--- src/rtl/mem_stage_lsu.sv ---
`default_nettype none
// ============================================================================
//  Module      : mem_stage_lsu
//  Description : MEM-stage load/store unit with a req/ack data-memory port,
//                byte-lane formatting, misalignment and bus-timeout detection.
//  Revision    : 1.0 - initial release
// ============================================================================
module mem_stage_lsu #(
    parameter int AW      = 30,
    parameter int TIMEOUT = 16
) (
    input  logic          CLK,
    input  logic          RSTn,
    input  logic [31:0]   EX_MEM_Instr,
    input  logic [31:0]   EX_MEM_ALU_o,
    input  logic [31:0]   EX_MEM_RtData,
    output logic          dmem_req,
    output logic          dmem_we,
    output logic [AW-1:0] dmem_addr,
    output logic [3:0]    dmem_be,
    output logic [31:0]   dmem_wdata,
    input  logic [31:0]   dmem_rdata,
    input  logic          dmem_ack,
    output logic [31:0]   dataMem_o,
    output logic          mem_stall,
    output logic          addr_exc,
    output logic          bus_err
);

    localparam int CW = $clog2(TIMEOUT + 1);

    localparam logic [1:0] c_IDLE = 2'd0;
    localparam logic [1:0] c_WAIT = 2'd1;
    localparam logic [1:0] c_DONE = 2'd2;

    localparam logic [5:0] c_OP_LB  = 6'h20;
    localparam logic [5:0] c_OP_LH  = 6'h21;
    localparam logic [5:0] c_OP_LW  = 6'h23;
    localparam logic [5:0] c_OP_LBU = 6'h24;
    localparam logic [5:0] c_OP_LHU = 6'h25;
    localparam logic [5:0] c_OP_SB  = 6'h28;
    localparam logic [5:0] c_OP_SH  = 6'h29;
    localparam logic [5:0] c_OP_SW  = 6'h2B;

    localparam logic [1:0] c_SZ_B = 2'd0;
    localparam logic [1:0] c_SZ_H = 2'd1;
    localparam logic [1:0] c_SZ_W = 2'd2;

    localparam logic [CW-1:0] c_CNT_LAST = CW'(TIMEOUT - 1);
    localparam logic [CW-1:0] c_CNT_ONE  = CW'(1);

    logic [1:0]    r_state;
    logic [CW-1:0] r_cnt;
    logic          r_load;
    logic          r_sext;
    logic [1:0]    r_size;
    logic [1:0]    r_lane;

    logic [5:0]    w_opcode;
    logic [1:0]    w_addr_lo;
    logic          w_load;
    logic          w_store;
    logic          w_sext;
    logic [1:0]    w_size;
    logic          w_mem_op;
    logic          w_misalign;
    logic          w_idle;
    logic          w_go;
    logic [3:0]    w_be;
    logic [31:0]   w_wdata;
    logic [7:0]    w_byte;
    logic [15:0]   w_half;
    logic [31:0]   w_load_fmt;
    logic          w_unused;

    assign w_opcode  = EX_MEM_Instr[31:26];
    assign w_addr_lo = EX_MEM_ALU_o[1:0];
    assign w_unused  = &{1'b0, EX_MEM_Instr[25:0], EX_MEM_ALU_o};

    always_comb begin
        w_load  = 1'b0;
        w_store = 1'b0;
        w_sext  = 1'b0;
        w_size  = c_SZ_B;
        case (w_opcode)
            c_OP_LB:  begin w_load  = 1'b1; w_sext = 1'b1;                  end
            c_OP_LH:  begin w_load  = 1'b1; w_sext = 1'b1; w_size = c_SZ_H; end
            c_OP_LW:  begin w_load  = 1'b1;                w_size = c_SZ_W; end
            c_OP_LBU: begin w_load  = 1'b1;                                 end
            c_OP_LHU: begin w_load  = 1'b1;                w_size = c_SZ_H; end
            c_OP_SB:  begin w_store = 1'b1;                                 end
            c_OP_SH:  begin w_store = 1'b1;                w_size = c_SZ_H; end
            c_OP_SW:  begin w_store = 1'b1;                w_size = c_SZ_W; end
            default:  ;
        endcase
    end

    assign w_mem_op   = w_load | w_store;
    assign w_misalign = ((w_size == c_SZ_H) & w_addr_lo[0]) |
                        ((w_size == c_SZ_W) & (|w_addr_lo));
    assign w_idle     = (r_state == c_IDLE);
    assign w_go       = RSTn & w_idle & w_mem_op & ~w_misalign;

    // Gated by RSTn so neither flag can leak out while reset is held.
    assign addr_exc   = RSTn & w_idle & w_mem_op & w_misalign;
    assign mem_stall  = w_go | (RSTn & (r_state == c_WAIT));

    always_comb begin
        w_be    = 4'b1111;
        w_wdata = EX_MEM_RtData;
        case (w_size)
            c_SZ_B: begin
                w_be    = 4'b0001 << w_addr_lo;
                w_wdata = {4{EX_MEM_RtData[7:0]}};
            end
            c_SZ_H: begin
                w_be    = w_addr_lo[1] ? 4'b1100 : 4'b0011;
                w_wdata = {2{EX_MEM_RtData[15:0]}};
            end
            default: ;
        endcase
    end

    always_comb begin
        w_byte = dmem_rdata[7:0];
        case (r_lane)
            2'd1:    w_byte = dmem_rdata[15:8];
            2'd2:    w_byte = dmem_rdata[23:16];
            2'd3:    w_byte = dmem_rdata[31:24];
            default: ;
        endcase
    end

    assign w_half = r_lane[1] ? dmem_rdata[31:16] : dmem_rdata[15:0];

    always_comb begin
        w_load_fmt = dmem_rdata;
        case (r_size)
            c_SZ_B:  w_load_fmt = {{24{r_sext & w_byte[7]}}, w_byte};
            c_SZ_H:  w_load_fmt = {{16{r_sext & w_half[15]}}, w_half};
            default: ;
        endcase
    end

    always_ff @(posedge CLK or negedge RSTn) begin
        if (!RSTn) begin
            r_state    <= c_IDLE;
            r_cnt      <= '0;
            r_load     <= 1'b0;
            r_sext     <= 1'b0;
            r_size     <= c_SZ_B;
            r_lane     <= 2'd0;
            dmem_req   <= 1'b0;
            dmem_we    <= 1'b0;
            dmem_addr  <= '0;
            dmem_be    <= 4'b0000;
            dmem_wdata <= 32'd0;
            dataMem_o  <= 32'd0;
            bus_err    <= 1'b0;
        end else begin
            bus_err <= 1'b0;
            case (r_state)
                c_IDLE: begin
                    if (w_go) begin
                        r_load     <= w_load;
                        r_sext     <= w_sext;
                        r_size     <= w_size;
                        r_lane     <= w_addr_lo;
                        r_cnt      <= '0;
                        dmem_req   <= 1'b1;
                        dmem_we    <= w_store;
                        dmem_addr  <= EX_MEM_ALU_o[AW+1:2];
                        dmem_be    <= w_be;
                        dmem_wdata <= w_wdata;
                        r_state    <= c_WAIT;
                    end
                end
                c_WAIT: begin
                    // An ack arriving on the final counted cycle still wins.
                    if (dmem_ack) begin
                        dmem_req <= 1'b0;
                        dmem_we  <= 1'b0;
                        if (r_load) begin
                            dataMem_o <= w_load_fmt;
                        end
                        r_state <= c_DONE;
                    end else if (r_cnt == c_CNT_LAST) begin
                        dmem_req <= 1'b0;
                        dmem_we  <= 1'b0;
                        bus_err  <= 1'b1;
                        if (r_load) begin
                            dataMem_o <= 32'd0;
                        end
                        r_state <= c_DONE;
                    end else begin
                        r_cnt <= r_cnt + c_CNT_ONE;
                    end
                end
                c_DONE:  r_state <= c_IDLE;
                default: r_state <= c_IDLE;
            endcase
        end
    end

endmodule
`default_nettype wire

--- config.mk ---
export PLATFORM = asap7
export DESIGN_NAME = mem_stage_lsu
export DESIGN_NICKNAME = d
export VERILOG_FILES = /design/src/rtl/mem_stage_lsu.sv
export SDC_FILE = /design/constraint.sdc
export NUM_CORES = 1
export LEC_CHECK = 0
export BUFFER_PORTS_ARGS = -buffer_cell BUFx2_ASAP7_75t_R
export CORE_UTILIZATION = 57
export CORNER = BC
export DETAILED_ROUTE_END_ITERATION = 12
export PLACE_DENSITY = 0.88
export SKIP_LAST_GASP = 1
export SLEW_MARGIN = 20
export SYNTH_ARGS = -nofsm -noshare
export SYNTH_HDL_FRONTEND = slang
export SYNTH_SLANG_ARGS = --single-unit
--- constraint.sdc ---
# times in ps, capacitances in fF
create_clock -name CLK -period 470 [get_ports CLK]
set_input_delay 0 -clock CLK [delete_from_list [all_inputs] [get_ports CLK]]
set_output_delay 0 -clock CLK [all_outputs]
set_load 1 [all_outputs]
==> results.md, run 1 <==
- The buffers inserted during post-CTS setup optimization is 0.
- On the final layout, the worst hold slack is 1.88 ps.
- The actual transition at the worst max-transition pin is 211 ps.
- Once layout is done, the placed cells without fillers occupy 139 um2.
- The clock tree from TritonCTS is done.
- The aggregate negative setup slack is 0 ps.
- The count of endpoints failing hold in the final timing report was 0.
- The worst min-delay path class is in2reg.
- In the final layout, the share of cells above drive strength 1 is 0.545.
- The number of remaining DRC errors is 0.
- The clock insertion delay at the later pin of the skew report is 61 ps.
- The library cell used most frequently in the layout, excluding fill and tap cells, is BUFx2_ASAP7_75t_R.
- 234 I/O pins were placed.
- The final layout net count is 1407.
- The H-tree was split into 4 levels.
- The share of flip-flops with an asynchronous set or reset is 1.00.
- The tool flagged a number of max-cap violations equal to 0.
- The fraction of the cycle the final worst path needs is 0.661.
- The final number of max-transition violations is 0.
- The signal on the critical path passes through NOR3x1 > AO31x2 > NAND2x1 > BUFx3 > AOI21x1 > BUFx2 > AOI21x1 > BUFx2.
- The x dimension of the die is 14.7 um.
- The worst setup path is of the reg2reg kind.
- The placed wire-length estimate is 1570 um.
- Data on the critical path is required at its endpoint by 517 ps.
- In this run the clock root is driven by a BUFx4_ASAP7_75t_R.
- For this run, the total global-route usage over all layers was measured as 0.156.
- The highest net fanout along the worst path is 25.
- In this run the remaining antenna-violating nets after routing total 0.
- The area share of the leading cell type in the synthesized netlist is 0.468.
- The kind of launch point of the worst setup path is a register.
- From bottom edge to top edge, the die measures 14.7 um.
- The starting density of the core is 0.586.
- The sequential area share after synthesis is 0.468.
- In this run, synthesis produced a sequential element count of 114.
- The flow ran to the end, and the final reports show no timing, DRC or antenna violations.
- The buffer depth of the longest clock path is 2.
- The routed wire length on M3 is 1680 um.
- By area the synthesized netlist is led by DFFASRHQNx1_ASAP7_75t_R, OA21x2_ASAP7_75t_R, INVx1_ASAP7_75t_R.
- Setup repair after global routing left no endpoint under its margin.
- The maximum number of pins on one net before global-route repair is 78.
- The floorplan step defined a die boundary enclosing 217 um2.
- The final layout contains routed wiring with a total length of 3290 um.
- Among all stages on the critical path, the largest delay is contributed by NAND2x1_ASAP7_75t_R.
- In the layout the commonest cells are BUFx2_ASAP7_75t_R, INVx1_ASAP7_75t_R, DFFASRHQNx1_ASAP7_75t_R, TIEHIx1_ASAP7_75t_R, OA21x2_ASAP7_75t_R.
- The most common flop cell mapped by yosys is DFFASRHQNx1_ASAP7_75t_R.
- The count of yosys warnings during synthesis is 1.
- STA classifies the critical path endpoint as a register.
- The routed layout has 9913 vias.
- The final non-filler cell total is 1379.
- The number of global-route vias before repair is 8325.
- The row count is 46.
- After technology mapping, the gate count stands at 670.
- In this design, the stage delay of the slowest critical-path cell is 72 ps.
- Dividing total power by cell area gives a power density of 12600 nW/um2.
- Once placement finished, the instance area stood at 111 um2.
- The final estimated routing congestion in global placement is 0.599.
- The global-route wire length before repair is 4210 um.
- After detailed routing, the number of vias per cell comes to 7.19.
- The global-route congestion overflow total is 0.
- Clock tree synthesis found a total of 114 sinks.
- The antenna diode count is 0.
- The number of design-rule violations left by the first detailed-router iteration is 321.
- The detailed router put a total of 816 um of wire on M2.
- The worst vdd rail ir drop is 4.12 mV.
- The number of cells in the design after placement is 1039.
- The standard cell core area is 158 um2.
- The average cell area after synthesis is 0.138 um2.
- The final clock skew is 3.02 ps.
- The clock slew at the register clock pins of the worst setup and hold paths is 10 ps.
- The number of buffers inserted by port buffering is 207.
- The routed design uses 547 um of M4 wire.
- After detailed routing, the average wire length per cell comes to 2.39 um.
- DFFASRHQNx1_ASAP7_75t_R takes more of the synthesized area than any other cell.
- The arrival time reported for the critical path endpoint is 357 ps.
- The time the worst path needs with I/O delays and setup is 310 ps.
- The total of cells resized after clock tree synthesis is 0.
- Static timing analysis puts the maximum clock frequency at 3220 MHz.
- The layout-stage area growth over the synthesis result is 50.8%.
- The number of buffers added by the clock tree synthesis step is 17.
- After clock tree synthesis, the flow added hold-fix buffers numbering 216.
- Before antenna repair, the detailed router went through 4 iterations.
- The worst pin sits at a relative slew slack of 0.342.
- The highest metal layer with signal wires is M5.
- The static power due to leakage is 0.0726 uW.
- The final-report setup violation count is 0.
- Synthesis instantiated 32 different standard cells from the library.
- The synthesized area is 92.3 um2.
-- synthesized netlist by cell type (8+ instances only) --
library cell             instances
AND2x2_ASAP7_75t_R              53
OR3x1_ASAP7_75t_R               46
AND3x1_ASAP7_75t_R               9
INVx1_ASAP7_75t_R              138
OR4x1_ASAP7_75t_R               29
AO21x1_ASAP7_75t_R              34
AO22x1_ASAP7_75t_R               8
BUFx6f_ASAP7_75t_R              13
OAI22x1_ASAP7_75t_R             16
DFFASRHQNx1_ASAP7_75t_R        114
OA21x2_ASAP7_75t_R              80
AOI21x1_ASAP7_75t_R             48
BUFx2_ASAP7_75t_R               32
-- report_power, final --
part / switching [uW] / total (uW) / internal (uW)
Sequential: 80.3 / 596 / 516
Clock: 154 / 475 / 321
Combinational: 320 / 681 / 361
-- layout make-up --
type                            instances  area [um2]
Clock buffer                           29        5.50
Clock inverter                          1      0.0729
Fill cell                             447        18.4
Inverter                              138        6.04
Multi-Input combinational cell        369        38.6
Sequential cell                       114        43.2
Tap cell                               92        2.68
Tie cell                              114        4.99
Timing Repair Buffer                  522        38.1
-- state kept, by name (all words and copies together), names as in the netlist --
register / flops
dmem_we: 1
r_load: 1
r_sext: 1
dmem_wdata: 32
r_state: 2
dmem_addr: 30
r_cnt: 5
dataMem_o: 32
r_size: 2
bus_err: 1
dmem_be: 4
r_lane: 2
dmem_req: 1
-- final timing paths --
| kind | startpoint | endpoint | slack, ps | cells past startpoint |
|---|---|---|---|---|
| worst max-delay path | r_cnt[0] | dataMem_o[22] | 160 | 8 |
| worst min-delay path | EX_MEM_ALU_o[1] | r_lane[1] | 2 | 5 |
| worst max register to register | r_cnt[0] | dataMem_o[22] | 160 | 8 |
| worst min register to register | dataMem_o[1] | dataMem_o[1] | 50 | 2 |
| max in group asynchronous | RSTn | dataMem_o[23] | 412 | 4 |
| min in group asynchronous | RSTn | dmem_wdata[3] | 7 | 4 |
-- worst max-delay path, delay by kind of cell, from the launching register on --
kind	cells	cell delay [ps]
DFF	1	60
and+or+nand+nor	2	97
AOI/OAI and AO/OA	3	44
buffers and inverters	3	80
-- routing by layer --
layer  GRT usage  up-vias
M7             0        -
M1             -     3345
M2         0.314     5029
M4        0.0576      239
M6             0        0
M5        0.0722        0
M3         0.323     1300
-- through the flow --
stage	total power (uW)	worst slack, ps	utilization
4_1_cts	1680	178	0.840
3_3_place_gp	1140	196	0.705
5_1_grt	1790	157	0.883
3_5_place_dp	1140	197	0.705
6_report	1750	160	0.883
2_1_floorplan	952	270	-
-- cell families after synthesis --
| logic type | count (synthesis) | synth area share |
|---|---|---|
| buffers and inverters | 186 | 0.114 |
| AO/OA/AOI/OAI | 214 | 0.263 |
| AND/OR/NAND/NOR | 155 | 0.155 |
| other | 1 | 0.000474 |
| flip-flops | 114 | 0.468 |
(Power assumes the default switching activity.)
==> run 2, diff against run 1 <==
CORE_UTILIZATION = 53   (was 57)
PLACE_DENSITY = 0.83   (was 0.88)
clock period = 325 ps   (was 470 ps; I/O delays follow)
==> run 2 against run 1 <==
Clock skew is 0.42 ps higher; critical path type is now reg2out; sequential cell count unchanged; cell count increased by 1.2%; via count shrank 6.9%; largest cell class unchanged; highest routed layer unchanged; die area up 6.5%; global-route usage decreased by 1.8 points.
==> results.md, run 2 (synthesis gave the netlist of run 1 again) <==
- The analysis attributes to cell leakage a power of 0.0736 uW.
- The largest registers in the layout are dataMem_o (32), dmem_wdata (32), dmem_addr (30).
- The global-route congestion overflow total is 0.
- The clock tree from TritonCTS is done.
- The buffer depth of the longest clock path is 2.
- 0 antenna diodes ended up in the layout.
- The highest net fanout along the worst path is 41.
- Walking the worst path, the cells encountered are AND5x1 > NAND2x2 > NOR2x2 > BUFx6f > AO21x1 > BUFx2.
- For this configuration, the core starts out at a cell density of 0.543.
- The final estimated routing congestion in global placement is 0.603.
- Of the available clock period, the critical path in the final layout requires 0.872.
- For this run, the total global-route usage over all layers was measured as 0.138.
- The worst pin sits at a relative slew slack of 0.510.
- The number of H-tree levels is 4.
- The die is 15.2 um wide.
- Once layout is complete, the utilization of the core stands at 0.826.
- The worst min-delay path class is in2reg.
- The most common cell after layout, fill and taps aside is BUFx2_ASAP7_75t_R.
- The layout-stage area growth over the synthesis result is 52.1%.
- After clock tree synthesis, the clock-pin slew on the worst setup and hold paths is 11 ps.
- The maximum number of pins on one net before global-route repair is 78.
- The flow ran to the end, and the final reports show no timing, DRC or antenna violations.
- The startpoint of the tightest hold check path is EX_MEM_ALU_o[19].
- CTS placed an instance of BUFx4_ASAP7_75t_R at the clock tree root.
- Of the total power, the clock network draws 0.273.
- The final number of max-transition violations came to 0.
- The actual transition at the worst max-transition pin is 157 ps.
- The slowest stage cell on the critical path is DFFASRHQNx1_ASAP7_75t_R.
- At the later pin of the worst-skew pair, clock insertion delay measures 61 ps.
- For this run, the post-layout net count is 1419.
- The row count is 48.
- In this run the power density over the cells is 17700 nW/um2.
- The total detailed-routing wirelength is 2830 um.
- The first-pass detailed-route iteration total is 4.
- The placed wire-length estimate is 1580 um.
- Gates resized during post-CTS repair numbered 0.
- The internal portion of total power is 1720 uW.
- STA classifies the critical path startpoint as a register.
- The setup path with the least slack is of type reg2out.
- The count of endpoints failing hold in the final timing report is 0.
- The combinational cell fraction of total power is 0.385.
- Max-cap violations in this run came to 0.
- Summing over every cut layer, the via total after detailed routing is 9227.
- The number of buffers inserted by port buffering is 207.
- In the routed design, unresolved DRC markers number 0.
- The worst setup path startpoint is r_state[1].
- The proportion of layout cells with a drive suffix above 1 is 0.550.
- The standard cell core area is 170 um2.
- The worst flop-to-flop path startpoint is r_lane[1].
- The number of buffers added by the clock tree synthesis step is 17.
- The sequential share of power is 0.343.
- From bottom edge to top edge, the die measures 15.2 um.
- The number of design-rule violations left by the first detailed-router iteration is 221.
- For the final database, setup skew stands at 3.43 ps.
- The number of global-route vias before repair is 8099.
- The arrival time reported for the critical path endpoint is 284 ps.
- In this run the remaining antenna-violating nets after routing total 0.
- The kind of capture point of the worst setup path is an output port.
- The final-report setup violation count is 0.
- After filler insertion, the fill cell instance count of the layout stands at 642.
- The global-route wire length before repair is 4040 um.
- The average detailed-routed wire length per instance is 2.03 um.
- In this run the power spent charging and discharging nets is 775 uW.
- The longest individual stage delay on the worst path is 47 ps.
- The die area is 231 um2.
- During I/O placement, the number of pins put on the boundary was 234.
- The library cells used most frequently in the layout, excluding fill and tap cells, are BUFx2_ASAP7_75t_R, INVx1_ASAP7_75t_R, DFFASRHQNx1_ASAP7_75t_R, TIEHIx1_ASAP7_75t_R, OA21x2_ASAP7_75t_R.
- The fmax is 3530 MHz.
- IR analysis of the VDD net gives a maximum drop of 6.35 mV.
- The tree built by TritonCTS fans out to 114 sinks.
- The worst path required time is 325 ps.
- The number of vias per cell after detailed routing is 6.61.
- The switching part of the total power is 0.311.
- Subtracting the final worst setup slack from the clock period gives 284 ps.
- Setup repair after global routing left no endpoint under its margin.
- After routing, the total negative slack on setup checks comes to 0 ps.
run 2: area by class of cell:
class	count	area (um2)	share of cell area
clock inverters	5	0.423	0.00301
inverters	138	6.04	0.0430
flip-flops and latches	114	43.2	0.308
clock buffers	26	5.13	0.0365
multi-input cells	369	38.6	0.275
tie cells	114	4.99	0.0355
repair buffers	534	39.2	0.279
well taps	96	2.80	0.0199
run 2: routing by layer:
layer | track usage | vias up | wire length, um
M6 | 0 | 0 | 0
M2 | 0.280 | 4771 | 796
M4 | 0.0570 | 134 | 426
M7 | 0 | - | 0
M5 | 0.0438 | 0 | 123
M3 | 0.293 | 952 | 1480
M1 | - | 3370 | -
run 2: through the flow:
| stage | std cells | total power (uW) | area [um2] | worst slack [ps] | hold WS, ps |
|---|---|---|---|---|---|
| 2_1_floorplan | 783 | 1380 | 97.3 | 125 | -16.9 |
| 3_3_place_gp | 1046 | 1650 | 112 | 91.8 | 19.5 |
| 3_5_place_dp | 1046 | 1650 | 112 | 89.2 | 20.0 |
| 4_1_cts | 1296 | 2430 | 133 | 51.6 | -31.2 |
| 5_1_grt | 1396 | 2560 | 140 | 34.4 | 0.271 |
| 6_report | 1396 | 2490 | 140 | 41.5 | 1.97 |
run 2: critical path, delay by kind of cell (launching register included):
| family | cells | cell delay [ps] |
|---|---|---|
| AO/OA/AOI/OAI | 1 | 20 |
| flip-flops | 1 | 47 |
| AND/OR/NAND/NOR | 3 | 86 |
| buffers and inverters | 2 | 47 |
run 2: what timing repair did:
action	CTS	global route
setup buffers	0	0
hold buffers	219	100
hold endpoints to repair	150	94
run 2: final timing paths:
| check | endpoint | slack, ps | cells after the start |
|---|---|---|---|
| min in group asynchronous | r_sext | 9 | 6 |
| max in group asynchronous | dmem_wdata[26] | 265 | 6 |
| min reg2reg | dmem_req | 49 | 2 |
| max | mem_stall | 41 | 6 |
| min | dmem_addr[17] | 2 | 6 |
| max reg2reg | dataMem_o[31] | 66 | 7 |
run 2: power by group through the flow:
stage,Combinational [uW],Sequential [uW],Clock [uW]
after global routing,998,861,697
final,959,854,679
after CTS,908,848,678
after global placement,791,854,0
after floorplan,551,826,0
after detailed placement,796,857,0
